==> src/rtl/meter_pkg.sv <==
`default_nettype none
// ============================================================================
// Module      : meter_pkg
// Description : Shared parking-meter definitions: button channel map,
//               debounce default and the fixed-priority pick helper.
// Revision    : 1.0 - initial release
// ============================================================================
package meter_pkg;

    localparam int N_BTN             = 6;
    localparam int DB_CYCLES_DEFAULT = 3;

    typedef logic [N_BTN-1:0] btn_vec_t;

    typedef enum logic [2:0] {
        BTN_ADD1 = 3'd0,
        BTN_ADD2 = 3'd1,
        BTN_ADD3 = 3'd2,
        BTN_ADD4 = 3'd3,
        BTN_RST1 = 3'd4,
        BTN_RST2 = 3'd5
    } btn_idx_e;

    // Isolates the lowest set bit: channel 0 has the highest priority.
    function automatic btn_vec_t lowest_set(input btn_vec_t req);
        return req & (~req + btn_vec_t'(1));
    endfunction

endpackage
`default_nettype wire

==> src/rtl/meter_input_conditioner_if.sv <==
`default_nettype none
// ============================================================================
// Module      : meter_input_conditioner_if
// Description : Raw button levels in, single-cycle meter command pulses out.
// Revision    : 1.0 - initial release
// ============================================================================
interface meter_input_conditioner_if;
    import meter_pkg::*;

    btn_vec_t btn_raw;
    logic     add1;
    logic     add2;
    logic     add3;
    logic     add4;
    logic     rst1;
    logic     rst2;
    logic     busy;
    logic     drop;

    // master: the conditioner; slave: button panel plus the meter it feeds
    modport master (
        input  btn_raw,
        output add1, add2, add3, add4, rst1, rst2, busy, drop
    );

    modport slave (
        output btn_raw,
        input  add1, add2, add3, add4, rst1, rst2, busy, drop
    );

endinterface
`default_nettype wire

==> src/rtl/meter_input_conditioner_debounce.sv <==
`default_nettype none
// ============================================================================
// Module      : debounce_channel
// Description : Two-flop synchronizer plus counter debouncer for one button;
//               flags the edge on which the debounced level rises.
// Revision    : 1.0 - initial release
// ============================================================================
module debounce_channel #(
    parameter int DB_CYCLES = 3
) (
    input  wire  clk,
    input  wire  rst_n,
    input  wire  btn_raw,
    output logic rise
);

    localparam int CNT_W = $clog2(DB_CYCLES);
    localparam logic [CNT_W-1:0] C_CNT_LAST = CNT_W'(DB_CYCLES - 1);

    logic             r_s1;
    logic             r_sync;
    logic             r_db;
    logic [CNT_W-1:0] r_cnt;
    logic             w_differ;
    logic             w_settled;

    assign w_differ  = (r_sync != r_db);
    assign w_settled = (r_cnt == C_CNT_LAST);

    always_ff @(posedge clk or negedge rst_n) begin
        if (!rst_n) begin
            r_s1   <= 1'b0;
            r_sync <= 1'b0;
            r_db   <= 1'b0;
            r_cnt  <= '0;
        end else begin
            r_s1   <= btn_raw;
            r_sync <= r_s1;
            if (!w_differ) begin
                r_cnt <= '0;
            end else if (w_settled) begin
                r_db  <= r_sync;
                r_cnt <= '0;
            end else begin
                r_cnt <= r_cnt + CNT_W'(1);
            end
        end
    end

    // Coincides with the edge that loads r_db <= 1, so the caller can capture it then.
    assign rise = w_differ & w_settled & r_sync;

endmodule
`default_nettype wire

==> src/rtl/meter_input_conditioner.sv <==
`default_nettype none
// ============================================================================
// Module      : meter_input_conditioner
// Description : Debounces six meter buttons and issues at most one command
//               pulse per clock through a fixed-priority pending queue.
// Revision    : 1.0 - initial release
// ============================================================================
module meter_input_conditioner
    import meter_pkg::*;
#(
    parameter int DB_CYCLES = DB_CYCLES_DEFAULT
) (
    input wire                         clk,
    input wire                         rst_n,
    meter_input_conditioner_if.master  bus
);

    btn_vec_t w_rise;
    btn_vec_t w_grant;
    btn_vec_t w_collide;
    btn_vec_t w_pend_next;
    btn_vec_t r_pending;
    btn_vec_t r_cmd;
    logic     r_drop;

    for (genvar i = 0; i < N_BTN; i++) begin : g_chan
        debounce_channel #(
            .DB_CYCLES (DB_CYCLES)
        ) u_debounce (
            .clk     (clk),
            .rst_n   (rst_n),
            .btn_raw (bus.btn_raw[i]),
            .rise    (w_rise[i])
        );
    end

    // A rise on the channel being granted this edge re-arms it instead of dropping.
    always_comb begin
        w_grant     = lowest_set(r_pending);
        w_collide   = w_rise & r_pending & ~w_grant;
        w_pend_next = (r_pending & ~w_grant) | w_rise;
    end

    always_ff @(posedge clk or negedge rst_n) begin
        if (!rst_n) begin
            r_pending <= '0;
            r_cmd     <= '0;
            r_drop    <= 1'b0;
        end else begin
            r_pending <= w_pend_next;
            r_cmd     <= w_grant;
            r_drop    <= |w_collide;
        end
    end

    assign bus.add1 = r_cmd[BTN_ADD1];
    assign bus.add2 = r_cmd[BTN_ADD2];
    assign bus.add3 = r_cmd[BTN_ADD3];
    assign bus.add4 = r_cmd[BTN_ADD4];
    assign bus.rst1 = r_cmd[BTN_RST1];
    assign bus.rst2 = r_cmd[BTN_RST2];
    assign bus.busy = |r_pending;
    assign bus.drop = r_drop;

endmodule
`default_nettype wire
==> src/flat_wrapper.sv <==
// flat-port wrapper written by rule: the top's interface ports become plain ports
module meter_input_conditioner_flat import meter_pkg::*;
#(
    parameter int DB_CYCLES = DB_CYCLES_DEFAULT
)
  (clk, rst_n, bus_btn_raw, bus_add1, bus_add2, bus_add3, bus_add4, bus_rst1, bus_rst2, bus_busy, bus_drop);
  meter_input_conditioner_if bus_i ();
  input wire clk;
  input wire rst_n;
  input wire logic [$bits(bus_i.btn_raw)-1:0] bus_btn_raw;
  output wire logic [$bits(bus_i.add1)-1:0] bus_add1;
  output wire logic [$bits(bus_i.add2)-1:0] bus_add2;
  output wire logic [$bits(bus_i.add3)-1:0] bus_add3;
  output wire logic [$bits(bus_i.add4)-1:0] bus_add4;
  output wire logic [$bits(bus_i.rst1)-1:0] bus_rst1;
  output wire logic [$bits(bus_i.rst2)-1:0] bus_rst2;
  output wire logic [$bits(bus_i.busy)-1:0] bus_busy;
  output wire logic [$bits(bus_i.drop)-1:0] bus_drop;
  assign bus_i.btn_raw = bus_btn_raw;
  assign bus_add1 = bus_i.add1;
  assign bus_add2 = bus_i.add2;
  assign bus_add3 = bus_i.add3;
  assign bus_add4 = bus_i.add4;
  assign bus_rst1 = bus_i.rst1;
  assign bus_rst2 = bus_i.rst2;
  assign bus_busy = bus_i.busy;
  assign bus_drop = bus_i.drop;
  meter_input_conditioner #(.DB_CYCLES(DB_CYCLES)) u_core (.clk(clk), .rst_n(rst_n), .bus(bus_i));
endmodule
==> config.mk <==
export PLATFORM = ihp-sg13g2
export DESIGN_NAME = meter_input_conditioner_flat
export DESIGN_NICKNAME = d
export VERILOG_FILES = /design/src/rtl/meter_pkg.sv /design/src/rtl/meter_input_conditioner_if.sv /design/src/rtl/meter_input_conditioner_debounce.sv /design/src/rtl/meter_input_conditioner.sv /design/src/flat_wrapper.sv
export SDC_FILE = /design/constraint.sdc
export NUM_CORES = 1
export LEC_CHECK = 0
export BUFFER_PORTS_ARGS = -buffer_cell sg13g2_buf_1
export CORE_UTILIZATION = 50
export DETAILED_ROUTE_END_ITERATION = 7
export PLACE_DENSITY = 0.73
export SLEW_MARGIN = 20
export SYNTH_ARGS = -nofsm -noshare
export SYNTH_HDL_FRONTEND = slang
export SYNTH_SLANG_ARGS = --single-unit
==> constraint.sdc <==
create_clock -name clk -period 1.7 [get_ports clk]
set_clock_uncertainty 0.15 [all_clocks]
set_input_delay 0.255 -clock clk [delete_from_list [all_inputs] [get_ports clk]]
set_output_delay 0.255 -clock clk [all_outputs]
set_load 0.1 [all_outputs]
==> ihp-sg13g2_excerpts/config.mk <==
# From ihp-sg13g2/config.mk (excerpt)
# A value set with ?= is a default, which the design's own settings replace.
export DONT_USE_CELLS += \
sg13g2_lgcp_1 \
sg13g2_sighold \
sg13g2_slgcp_1 \
sg13g2_dfrbp_2
export CORE_MARGIN ?= 17.5
export PLACE_DENSITY ?= 0.65
export MIN_ROUTING_LAYER    ?= Metal2
export MAX_ROUTING_LAYER    ?= Metal5
==> ihp-sg13g2_excerpts/tech.lef <==
# From ihp-sg13g2/lef/sg13g2_tech.lef (excerpt)
LAYER Metal2
  TYPE ROUTING ;
  DIRECTION VERTICAL ;
  PITCH 0.48 ;
  WIDTH 0.20 ;
END Metal2
LAYER Metal3
  TYPE ROUTING ;
  DIRECTION HORIZONTAL ;
  PITCH 0.42 ;
  WIDTH 0.20 ;
END Metal3
LAYER Metal4
  TYPE ROUTING ;
  DIRECTION VERTICAL ;
  PITCH 0.48 ;
  WIDTH 0.20 ;
END Metal4
LAYER Metal5
  TYPE ROUTING ;
  DIRECTION HORIZONTAL ;
  PITCH 0.42 ;
  WIDTH 0.20 ;
END Metal5
# From ihp-sg13g2/lef/sg13g2_stdcell.lef (excerpt)
SITE CoreSite
  CLASS CORE ;
  SIZE 0.48 BY 3.78 ;
END CoreSite
==> ihp-sg13g2_excerpts/setRC.tcl <==
# From ihp-sg13g2/setRC.tcl (excerpt)
# kohm/um and pF/um, for estimates until the routed wires are extracted.
set_layer_rc -layer Metal2 -resistance 2.53519E-03 -capacitance 1.69121E-04
set_layer_rc -layer Metal3 -resistance 1.54329E-03 -capacitance 1.82832E-04
set_layer_rc -layer Metal4 -resistance 6.31424E-04 -capacitance 1.66454E-04
set_layer_rc -layer Metal5 -resistance 6.84051E-04 -capacitance 8.57431E-05
set_wire_rc -signal -resistance 2.07259E-03 -capacitance 1.73072E-04
set_wire_rc -clock -resistance 2.48603E-03 -capacitance 1.44812E-04
==> ihp-sg13g2_excerpts/cells.lib <==
/* Excerpt of the cell library that the flow read, with its values unchanged. Cells: for some kinds
   of gate, the type with the most instances after synthesis (run 1). It also covers part of the
   worst setup path after synthesis (run 1). Delay tables are given for some arcs of that path, cut
   to the rows and columns near its slews and loads. Other cells, attributes and tables are omitted.
   */
/* ihp-sg13g2/lib/sg13g2_stdcell_typ_1p20V_25C.lib */
library (sg13g2_stdcell_typ_1p20V_25C) {
  delay_model : table_lookup;
  capacitive_load_unit (1,pf);
  leakage_power_unit : "1pW";
  time_unit : "1ns";
  voltage_unit : "1V";
  nom_temperature : 25;
  nom_voltage : 1.2;
  operating_conditions (sg13g2_stdcell_typ_1p20V_25C) {
    process : 1;
    temperature : 25;
    voltage : 1.2;
  }
  lu_table_template (TIMING_DELAY_7x7ds1) {
    variable_1 : input_net_transition;
    variable_2 : total_output_net_capacitance;
  }
  cell (sg13g2_dfrbpq_1) {
    area : 48.9888;
    cell_leakage_power : 510.516;
    pin (Q) {
      direction : "output";
      function : "IQ";
      timing () {
        related_pin : "CLK";
        timing_sense : non_unate;
        timing_type : rising_edge;
        cell_fall (TIMING_DELAY_7x7ds1) {
          index_1 ("0.0186, 0.0966, 0.174");
          index_2 ("0.001, 0.0234");
          values ( \
            "0.154285, 0.209118", \
            "0.191894, 0.246853", \
            "0.217177, 0.272107" \
          );
        }
      }
    }
    pin (CLK) {
      direction : "input";
      capacitance : 0.00276968;
    }
    pin (D) {
      direction : "input";
      capacitance : 0.00141962;
    }
    pin (RESET_B) {
      direction : "input";
      capacitance : 0.00508666;
    }
    ff (IQ,IQN) {
      clear : "RESET_B'";
      clocked_on : "CLK";
      next_state : "D";
    }
  }
  cell (sg13g2_inv_1) {
    area : 5.4432;
    cell_leakage_power : 63.0032;
    pin (Y) {
      direction : "output";
      function : "!(A)";
    }
    pin (A) {
      direction : "input";
      capacitance : 0.00286745;
    }
  }
  cell (sg13g2_nand2b_1) {
    area : 9.072;
    cell_leakage_power : 128.618;
    pin (Y) {
      direction : "output";
      function : "!(!A_N*B)";
    }
    pin (A_N) {
      direction : "input";
      capacitance : 0.00224218;
    }
    pin (B) {
      direction : "input";
      capacitance : 0.00302537;
    }
  }
  cell (sg13g2_nand3_1) {
    area : 9.072;
    pin (Y) {
      direction : "output";
      function : "!(A*B*C)";
      timing () {
        related_pin : "C";
        timing_sense : negative_unate;
        timing_type : combinational;
        cell_fall (TIMING_DELAY_7x7ds1) {
          index_1 ("0.0186, 0.0966, 0.174");
          index_2 ("0.0648, 0.108");
          values ( \
            "0.439264, 0.696317", \
            "0.471129, 0.728545", \
            "0.499122, 0.756678" \
          );
        }
      }
    }
    pin (A) {
      direction : "input";
      capacitance : 0.00287977;
    }
    pin (B) {
      direction : "input";
      capacitance : 0.00300949;
    }
    pin (C) {
      direction : "input";
      capacitance : 0.00297917;
    }
  }
  cell (sg13g2_nor3_1) {
    area : 9.072;
    cell_leakage_power : 95.0841;
    pin (Y) {
      direction : "output";
      function : "!(A+B+C)";
    }
    pin (A) {
      direction : "input";
      capacitance : 0.00301098;
    }
    pin (B) {
      direction : "input";
      capacitance : 0.00302226;
    }
    pin (C) {
      direction : "input";
      capacitance : 0.00289876;
    }
  }
  cell (sg13g2_nor4_2) {
    area : 21.7728;
    pin (Y) {
      direction : "output";
      function : "!(A+B+C+D)";
      timing () {
        related_pin : "A";
        timing_sense : negative_unate;
        timing_type : combinational;
        cell_rise (TIMING_DELAY_7x7ds1) {
          index_1 ("0.0186, 0.0966");
          index_2 ("0.001, 0.0468");
          values ( \
            "0.111204, 0.386114", \
            "0.13666, 0.41212" \
          );
        }
      }
    }
    pin (A) {
      direction : "input";
      capacitance : 0.00575888;
    }
    pin (B) {
      direction : "input";
      capacitance : 0.00571716;
    }
    pin (C) {
      direction : "input";
      capacitance : 0.00567206;
    }
    pin (D) {
      direction : "input";
      capacitance : 0.00553397;
    }
  }
  cell (sg13g2_o21ai_1) {
    area : 9.072;
    cell_leakage_power : 126.64;
    pin (Y) {
      direction : "output";
      function : "!((A1+A2)*B1)";
    }
    pin (A1) {
      direction : "input";
      capacitance : 0.00337155;
    }
    pin (A2) {
      direction : "input";
      capacitance : 0.0033406;
    }
    pin (B1) {
      direction : "input";
      capacitance : 0.00320963;
    }
  }
}
Word level (Yosys, flattened, before mapping)
Cells that the tools add are included.
{"block": "totals", "register_bits": 43, "latchBits": 0, "ramBits": 0, "mem_bits_ro": 0, "input_bits": 8, "output_inout_bits": 8, "elab_cells": 85, "mem_count": 0}
{"block": "classes", "addsub": 7, "multipliers": 0, "div_mod_pow": 0, "order_cmp": 0, "eq_ne": 12, "n_shift": 0, "mux": 12, "n_bitwise": 19, "reduce_logical": 8}
{"cell": "bitwise AND 6 bit", "count": 4}
{"cell": "2-to-1 mux 2 bit", "count": 12}
{"cell": "adder 2 x 1 -> 2 bit (second input constant)", "count": 6}
{"cell": "bitwise AND 1 bit", "count": 12}
{"cell": "equality test 2 bit (second input constant)", "count": 6}
{"cell": "NOT 6 bit", "count": 2}
{"cell": "AND reduction 2 bit", "count": 6}
{"cell": "OR reduction 6 bit", "count": 2}
{"cell": "adder 6 x 1 -> 6 bit (second input constant)", "count": 1}
{"cell": "!= test 1 bit", "count": 6}
{"cell": "bitwise OR 6 bit", "count": 1}

Longest topological paths before layout
Gate-level depths: netlist (run 1).
{"block": "logic_depth", "word_depth": 6, "mapped_depth": 4, "mapped_depth_nobuf": 4}

By module
A second synthesis (run 1) with hierarchy kept.
{"block": "unflattened", "hier_cells": 121, "hier_area_um2": 2904.8}
{"mod": "debounce_channel", "n_inst": 6, "cells_per_inst": 13, "area_each_um2": 330.2, "seq_area_each_um2": 244.9}
{"mod": "meter_input_conditioner", "n_inst": 1, "cells_per_inst": 43, "area_each_um2": 923.5, "seq_area_each_um2": 636.9}

Worst setup path after synthesis (run 1)
Ideal clock, no wire load.
{"block": "synth_path", "path_kind": "register -> output", "from": "register u_core.r_pending[2]", "to": "output bus_busy", "arrival_ns": 1.054, "required_ns": 1.295, "path_slack_ns": 0.241, "stages_incl_launch_ff": 3, "path_buffers": 0, "path_cell_list": "dfrbpq_1 -> nor4_2 -> nand3_1"}
{"block": "synth_between", "elab_chain_cells": 1}
{"element": "from (decl)", "line_no": "meter_input_conditioner.sv:22", "source": "btn_vec_t r_pending;"}
{"element": "from (signal assigned)", "line_no": "meter_input_conditioner.sv:50", "source": "r_pending <= w_pend_next;"}
{"element": "OR reduction 6 bit", "line_no": "meter_input_conditioner.sv:62", "source": "assign bus.busy = |r_pending;"}
{"element": "to (decl)", "line_no": "flat_wrapper.sv:17", "source": "output wire logic [$bits(bus_i.busy)-1:0] bus_busy;"}
No other way between the ends.

Final worst setup path (run 1)
Ends and elaborated chain as after synthesis.

Cells and area after synthesis (run 1), for the excerpt's cell types
{"cell_type": "dfrbpq_1", "count": 43, "total_area_um2": 2106.5}
{"cell_type": "nor3_1", "count": 15, "total_area_um2": 136.1}
{"cell_type": "inv_1", "count": 13, "total_area_um2": 70.8}
{"cell_type": "nand2b_1", "count": 8, "total_area_um2": 72.6}
{"cell_type": "o21ai_1", "count": 7, "total_area_um2": 63.5}
{"cell_type": "nand3_1", "count": 3, "total_area_um2": 27.2}
{"cell_type": "nor4_2", "count": 1, "total_area_um2": 21.8}
{"cell_type": "other types (11)", "count": 35, "total_area_um2": 397.3}
{"cell_type": "all cells", "count": 125, "total_area_um2": 2895.7}

Slew, load and delay along the worst setup path after synthesis (run 1)
Ideal clock, no wire load.
{"block": "synth_launch", "path_kind": "register -> output", "launch_clock_arrival_ns": 0.0000}
{"cell_type": "dfrbpq_1", "arc": "CLK->Q", "edge_in_out": "rise->fall", "in_slew_ns": 0.0000, "fanout": 5, "output_load_pF": 0.0178, "arc_delay_ns": 0.1865, "t_out_ns": 0.1865}
{"cell_type": "nor4_2", "arc": "A->Y", "edge_in_out": "fall->rise", "in_slew_ns": 0.0627, "fanout": 3, "output_load_pF": 0.0087, "arc_delay_ns": 0.1720, "t_out_ns": 0.3584}
{"cell_type": "nand3_1", "arc": "C->Y", "edge_in_out": "rise->fall", "in_slew_ns": 0.1374, "fanout": 1, "output_load_pF": 0.1000, "arc_delay_ns": 0.6957, "t_out_ns": 1.0541}
{"block": "synth_path_end", "arrival_ns": 1.0541, "required_ns": 1.2950, "path_slack_ns": 0.2409}

==> reports/results.ini, run 1 <==
[die]
rows=19
dieArea_um2=12300
io_pins=16
start_util_pct=53.2
die_h_um=111
die_w_um=111
nWellTaps=0
coreArea_um2=5450

[clock_network]
h-tree-depth=3
cts_hold_buf=6
postCtsSetupBuffers=0
ctsResizeCount=0
numCtsBuffers=9
clockBufferDepth=2
cts_tree=built
clock_sinks=43
clock-root-buffer=buf_4
clk_pin_slew_worst_paths_ps=40
insertion_delay_ps=220

[pwr]
pwr-share-comb_pct=17.4
p_total_mw=2.68
power_density_nw_per_um2=809
p_clk_share_pct=15.9
p_leak_nw=151
peakVddDrop_uv=3690
p_switching_mw=0.612
switching_share_pct=22.8
seq_power_share_pct=66.7
p_int_mw=2.07

[global_route]
grtUsageTotal_pct=4.42
grt_pass1_wl_mm=5.98
overflow=0
antenna_found_initial=0
grt_max_degree=9
grt_pass1_vias=1047

[placed_design]
gp_congestion=0.460
placed_cell_area_um2=3060
dpl.cell_count=147
port_buffers=15
hpwl_mm=2.60

[sta]
max_freq_ghz=0.668
final.period_utilization_pct=88.0
tightest_slew_ps=421
drv_fanout=0
slew_headroom_pct=83.2
rsz0062_at_grt=no
setup_violations=0
min_period_ps=1500
hold_viol_final=0
tns_ps=0
timing.hold.ws_ps=45.8
slew_viol_final=0

[worst_hold_path]
hold_path.class=reg2reg

[logic_synthesis]
ys_top_cells_by_area=dfrbpq_1 (73%), nor3_1 (4.7%), mux2_1 (3.1%)
synthCells=125
synth-seq-area-share_pct=72.7
synth.most_common_cell=dfrbpq_1
yosys.area.top_type_share_pct=72.7
ys.flop_type=dfrbpq_1
syn_area_um2=2900
synth_area_per_cell_um2=23.2
synth_cell_types=18
synth.largest_area_cell=dfrbpq_1
synth_nets=133
synth.top_cells.by_count=dfrbpq_1 (43), nor3_1 (15), inv_1 (13)
yosysWarnings=1
ys_ff_latch=43

[worst_setup_path]
worst_path_max_delay_cell=buf_1
end_kind=primary output
worst-path-max-fanout=5
path_class=reg2out
worstPathCellList=nor4_2, nand3_1, buf_1
cpPeakStageDelay_ps=310
startpoint_type=flip-flop
worstPathArrival_ps=1090
cp_data_required_time_ps=1290

[final_layout]
instances_no_fill=167
syn2layout_area_growth_pct=14.4
final_area_um2=3310
diodes=0
final_nets=172
layout-drive-gt1-share_pct=7.19

[route]
routed_wirelength_mm=3.48
avgViaCountPerCell=5.93
first_iter_violations=63
vias=991
antenna_left=0
drc=0
detail_route.wl_per_cell_um=20.9
drt_pass1_iterations=4

[run_status]
outcome=finished clean

[run]
drv_cap=0

[critical path: cells and delay by family, from the launching register on]
family                 cells  cell delay [ps]
AND/OR/NAND/NOR            2              340
buffers and inverters      1              310
flip-flops                 1              220
[routing by layer]
layer / vias to the layer above / routed length [um] / track usage [%]
Metal1: 531 / - / -
Metal2: 449 / 1880 / 11.4
Metal3: 11 / 1560 / 6.84
Metal4: 0 / 45 / 0
Metal5: - / 0 / 0
[state kept, by name, indices dropped and copies added, names as in the netlist]
name                             flops
u_core.g_chan.u_debounce.r_s1        6
u_core.r_pending                     6
u_core.r_cmd                         6
u_core.g_chan.u_debounce.r_sync      6
u_core.bus.drop                      1
u_core.g_chan.u_debounce.r_db        6
u_core.g_chan.u_debounce.r_cnt      12
[stage by stage]
step                      utilization (%)  worst slack (ps)
after floorplan                         -               241
after global placement               56.1               480
after detailed placement             56.1               442
after CTS                            60.8               192
after global routing                 60.8               123
final                                60.8               203
[power groups by stage]
| stage | Combinational (mW) | Sequential, mW | Clock (mW) |
|---|---|---|---|
| 2_1_floorplan | 0.303 | 1.85 | 0 |
| 3_3_place_gp | 0.447 | 1.79 | 0 |
| 3_5_place_dp | 0.463 | 1.80 | 0 |
| 4_1_cts | 0.472 | 1.79 | 0.438 |
| 5_1_grt | 0.513 | 1.81 | 0.475 |
| 6_report | 0.466 | 1.79 | 0.426 |
[worst paths after layout]
kind	slack, ps	to	cells past startpoint	startpoint
hold / removal	50	u_core.g_chan[2].u_debounce.r_sync	0	u_core.g_chan[2].u_debounce.r_s1
min in group asynchronous	200	u_core.g_chan[0].u_debounce.r_s1	1	rst_n
hold reg to reg	50	u_core.g_chan[2].u_debounce.r_sync	0	u_core.g_chan[2].u_debounce.r_s1
setup reg to reg	580	u_core.bus.drop	4	u_core.r_pending[2]
setup / recovery	200	bus_busy	3	u_core.r_pending[2]
max in group asynchronous	810	u_core.g_chan[3].u_debounce.r_cnt[0]	3	rst_n
[final cells by class]
cell class              count  area (um2)
fillers                   275        2130
flip-flops and latches     43        2110
multi-input cells          69         719
repair buffers             28         259
clock buffers               9         131
inverters                  13        70.8
clock inverters             5        27.2
[cell usage in the layout (no fill, tap or decap), types with 2 or more instances in the layout]
cell,synthesis,layout
xnor2_1,6,6
nand2b_1,8,8
nor2b_1,2,2
a21oi_1,2,2
nand3_1,3,3
mux2_1,5,5
or3_1,3,3
inv_1,13,18
nand2_1,8,8
dfrbpq_1,43,43
buf_1,0,21
o21ai_1,7,7
nor3_1,15,15
buf_4,0,9
dlygate4sd3_1,0,6
nor2_1,5,5
[logic make-up after synthesis]
kind of cell	after synthesis	share of synthesized area (%)
AOI/OAI and AO/OA	10	3.19
muxes	5	3.13
and+or+nand+nor	48	15.5
buffers and inverters	13	2.44
DFF	43	72.7
xor gates and xnor gates	6	3.01
Note: power is estimated with default switching activity, not from simulation.
==> run 2, diff against run 1 <==
==> constraint.sdc (replaced) <==
create_clock -name clk -period 1.7 [get_ports clk]
set_clock_uncertainty 0.15 [all_clocks]
set_input_delay 0.17 -clock clk [delete_from_list [all_inputs] [get_ports clk]]
set_output_delay 0.17 -clock clk [all_outputs]
set_load 0.1 [all_outputs]
==> reports/results.ini, run 2 (synthesis results as in run 1) <==
[run]
drv_cap=0

[final_layout]
layout-drive-gt1-share_pct=7.83
fillers=269
instances_no_fill=166
syn2layout_area_growth_pct=14.2
fin_util_pct=60.7
final_nets=171
largest_reg_flops=12
final_common_cell=dfrbpq_1
final_cell_mix=dfrbpq_1 (43), buf_1 (19), inv_1 (18)
top_register=u_core.g_chan.u_debounce.r_cnt
diodes=0

[global_route]
grtUsageTotal_pct=4.52
grt_pass1_wl_mm=6.12
antenna_found_initial=0
overflow=0
grt_max_degree=9
grt_pass1_vias=1064

[pwr]
p_leak_nw=153
p_clk_share_pct=15.5
pwr-share-comb_pct=17.4
p_switching_mw=0.599
peakVddDrop_uv=4790
power_density_nw_per_um2=807
seq_power_share_pct=67.1
switching_share_pct=22.4
p_int_mw=2.07
p_total_mw=2.67

[clock_network]
cts_tree=built
ctsResizeCount=0
clk_pin_slew_worst_paths_ps=40
clock-root-buffer=buf_4
postCtsSetupBuffers=0
h-tree-depth=3
numCtsBuffers=9
insertion_delay_ps=220
clock_sinks=43
clockBufferDepth=2

[placed_design]
port_buffers=15
gp_congestion=0.459
hpwl_mm=2.53
dpl.cell_count=146

[sta]
rsz0062_at_grt=no
tightest_slew_ps=422
slew_headroom_pct=83.2
slew_viol_final=0
tns_ps=0
min_period_ps=1400
hold_viol_final=0
setup_violations=0
max_freq_ghz=0.713
drv_fanout=0
final.period_utilization_pct=82.5

[route]
drc=0
drt_pass1_iterations=4
vias=996
avgViaCountPerCell=6.00
detail_route.wl_per_cell_um=21.0
antenna_left=0
routed_wirelength_mm=3.49
first_iter_violations=75

[die]
nWellTaps=0
start_util_pct=53.2
dieArea_um2=12300
io_pins=16
die_h_um=111
rows=19
die_w_um=111
coreArea_um2=5450

[worst_hold_path]
hold_path.class=reg2reg

[worst_setup_path]
end_kind=primary output
cp_data_required_time_ps=1380
worst-path-max-fanout=5
worstPathArrival_ps=1080
startpoint_type=flip-flop
path_class=reg2out

[run_status]
outcome=finished clean

## run 2: worst paths after layout
| check | startpoint | to | slack (ps) | cells after the start |
|---|---|---|---|---|
| setup / recovery | u_core.r_pending[2] | bus_busy | 300 | 3 |
| hold / removal | u_core.g_chan[1].u_debounce.r_s1 | u_core.g_chan[1].u_debounce.r_sync | 40 | 0 |
| setup reg to reg | u_core.r_pending[2] | u_core.bus.drop | 590 | 4 |
| hold reg to reg | u_core.g_chan[1].u_debounce.r_s1 | u_core.g_chan[1].u_debounce.r_sync | 40 | 0 |
| max in group asynchronous | rst_n | u_core.r_cmd[5] | 930 | 3 |
| min in group asynchronous | rst_n | u_core.r_pending[1] | 110 | 1 |
## run 2: timing repair
action,4_1_cts,5_1_grt
setup endpoints to repair,0,0
hold buffers,6,0
endpoints found under the hold margin,6,0
## run 2: stage by stage
step	cell area [um2]	hold slack, ps	worst slack, ps
final	3310	44.2	298
after global routing	3310	50.9	229
after CTS	3310	46.1	286
after detailed placement	3050	34.2	534
after global placement	3050	34.2	564
after floorplan	2900	33.6	326
## run 2: power by group through the flow
stage | Sequential, mW | Clock (mW) | Combinational (mW)
final | 1.79 | 0.414 | 0.464
after floorplan | 1.85 | 0 | 0.303
after CTS | 1.79 | 0.432 | 0.469
after global routing | 1.81 | 0.475 | 0.508
after detailed placement | 1.81 | 0 | 0.460
after global placement | 1.79 | 0 | 0.445
## run 2: critical path, stage by stage, from the launching register on
cell      delay, ps
dfrbpq_1        220
nor4_2          210
nand3_1         120
buf_1           310
## run 2: routing by layer
metal / wire length (um) / up-vias / GRT usage (%)
Metal5: 0 / - / 0
Metal4: 106 / 0 / 0.272
Metal3: 1540 / 16 / 6.78
Metal2: 1850 / 452 / 11.7
Metal1: - / 528 / -
## run 2: cell type report
class / count / area [um2] / area share (%)
clock buffers: 9 / 131 / 3.95
repair buffers: 27 / 254 / 7.68
multi-input cells: 69 / 719 / 21.7
inverters: 13 / 70.8 / 2.14
clock inverters: 5 / 27.2 / 0.823
flip-flops and latches: 43 / 2110 / 63.7
==> run 3, diff against run 2 <==
Clock period 1.7 ns to 1.3 ns, I/O delays scaled along.
==> reports/results.ini, run 3 (synthesis results as in run 1) <==
[final_layout]
top_register=u_core.g_chan.u_debounce.r_cnt
final_cell_mix=dfrbpq_1 (41), buf_1 (20), inv_1 (18)
final_area_um2=3350
fin_util_pct=61.6
largest_reg_flops=12
diodes=0
layout-drive-gt1-share_pct=9.47
final_nets=174
syn2layout_area_growth_pct=15.9
fillers=253
final_common_cell=dfrbpq_1

[pwr]
seq_power_share_pct=66.4
p_total_mw=3.53
p_int_mw=2.73
p_leak_nw=154
switching_share_pct=22.8
peakVddDrop_uv=10500
p_clk_share_pct=15.5
power_density_nw_per_um2=1050
pwr-share-comb_pct=18.1
p_switching_mw=0.807

[worst_setup_path]
cp_data_required_time_ps=1020
worst_path_max_delay_cell=dfrbpq_2
crit_family=simple AND/OR/NAND/NOR gates
cpPeakStageDelay_ps=210
critPathBufInv=1
worst-path-max-fanout=5
end_kind=primary output
startpoint_type=flip-flop
worstPathArrival_ps=910
worstPathCellList=nor4_2, nand3_1, buf_4
path_class=reg2out

[die]
io_pins=16
start_util_pct=53.2
coreArea_um2=5450
die_w_um=111
die_h_um=111
rows=19
nWellTaps=0
dieArea_um2=12300

[sta]
max_freq_ghz=0.842
setup_violations=0
tightest_slew_ps=426
slew_viol_final=0
drv_fanout=0
final.period_utilization_pct=91.3
min_period_ps=1190
rsz0062_at_grt=no
hold_viol_final=0
slew_headroom_pct=83.0
tns_ps=0

[global_route]
overflow=0
antenna_found_initial=0
grtUsageTotal_pct=4.70
grt_pass1_vias=1063
grt_max_degree=9
grt_pass1_wl_mm=6.28

[clock_network]
clk_pin_slew_worst_paths_ps=40
h-tree-depth=3
clockBufferDepth=2
numCtsBuffers=9
insertion_delay_ps=220
clock-root-buffer=buf_4
cts_tree=built
clock_sinks=43

[placed_design]
hpwl_mm=2.66
port_buffers=15
placed_cell_area_um2=3080
gp_congestion=0.455

[route]
detail_route.wl_per_cell_um=21.8
routed_wirelength_mm=3.68
drc=0
vias=1012
avgViaCountPerCell=5.99
antenna_left=0
first_iter_violations=82
drt_pass1_iterations=4

[worst_hold_path]
hold_path.class=reg2reg

[run_status]
outcome=finished clean

[run]
drv_cap=0

==> run 3: repair_timing <==
action	CTS	global route
hold buffers	7	0
setup buffers	0	0
resized for setup	0	1
endpoints found under the hold margin	7	0
setup endpoints to repair	0	1
==> run 3: final cells by class <==
cell class | count | area [um2] | area share, %
Clock buffer | 9 | 131 | 3.89
Clock inverter | 5 | 27.2 | 0.811
Inverter | 13 | 70.8 | 2.11
Multi-Input combinational cell | 69 | 719 | 21.4
Sequential cell | 43 | 2110 | 62.9
Timing Repair Buffer | 30 | 298 | 8.87
==> run 3: path summary, 6_finish.rpt <==
| path | startpoint | end | slack, ps | cells past startpoint |
|---|---|---|---|---|
| min in group asynchronous | rst_n | u_core.g_chan[5].u_debounce.r_s1 | 330 | 2 |
| min | u_core.g_chan[3].u_debounce.r_s1 | u_core.g_chan[3].u_debounce.r_sync | 40 | 0 |
| max in group asynchronous | rst_n | u_core.r_cmd[5] | 230 | 4 |
| min reg2reg | u_core.g_chan[3].u_debounce.r_s1 | u_core.g_chan[3].u_debounce.r_sync | 40 | 0 |
| max reg2reg | u_core.r_pending[3] | u_core.bus.drop | 220 | 4 |
| max | u_core.r_pending[3] | bus_busy | 110 | 3 |
==> run 3: metrics by stage <==
stage	hold slack, ps	setup slack [ps]	cells
floorplan	12.2	-17.5	125
global placement	33.6	277	148
detailed placement	34.2	235	148
CTS	44.7	65.4	169
global route	49.9	43.5	169
finish	43.9	113	169
==> run 3: routing by layer <==
metal   vias up  routed length (um)  GRT usage (%)
Metal1      537                   -              -
Metal2      448                2000           12.4
Metal3       27                1540           6.84
Metal4        0                 144          0.272
Metal5        -                   0              0
==> run 3: power groups by stage <==
stage | Sequential [mW] | Clock (mW) | Combinational, mW
detailed placement | 2.37 | 0 | 0.612
finish | 2.35 | 0.546 | 0.639
floorplan | 2.42 | 0 | 0.396
CTS | 2.35 | 0.563 | 0.633
global placement | 2.35 | 0 | 0.590
global route | 2.37 | 0.614 | 0.699
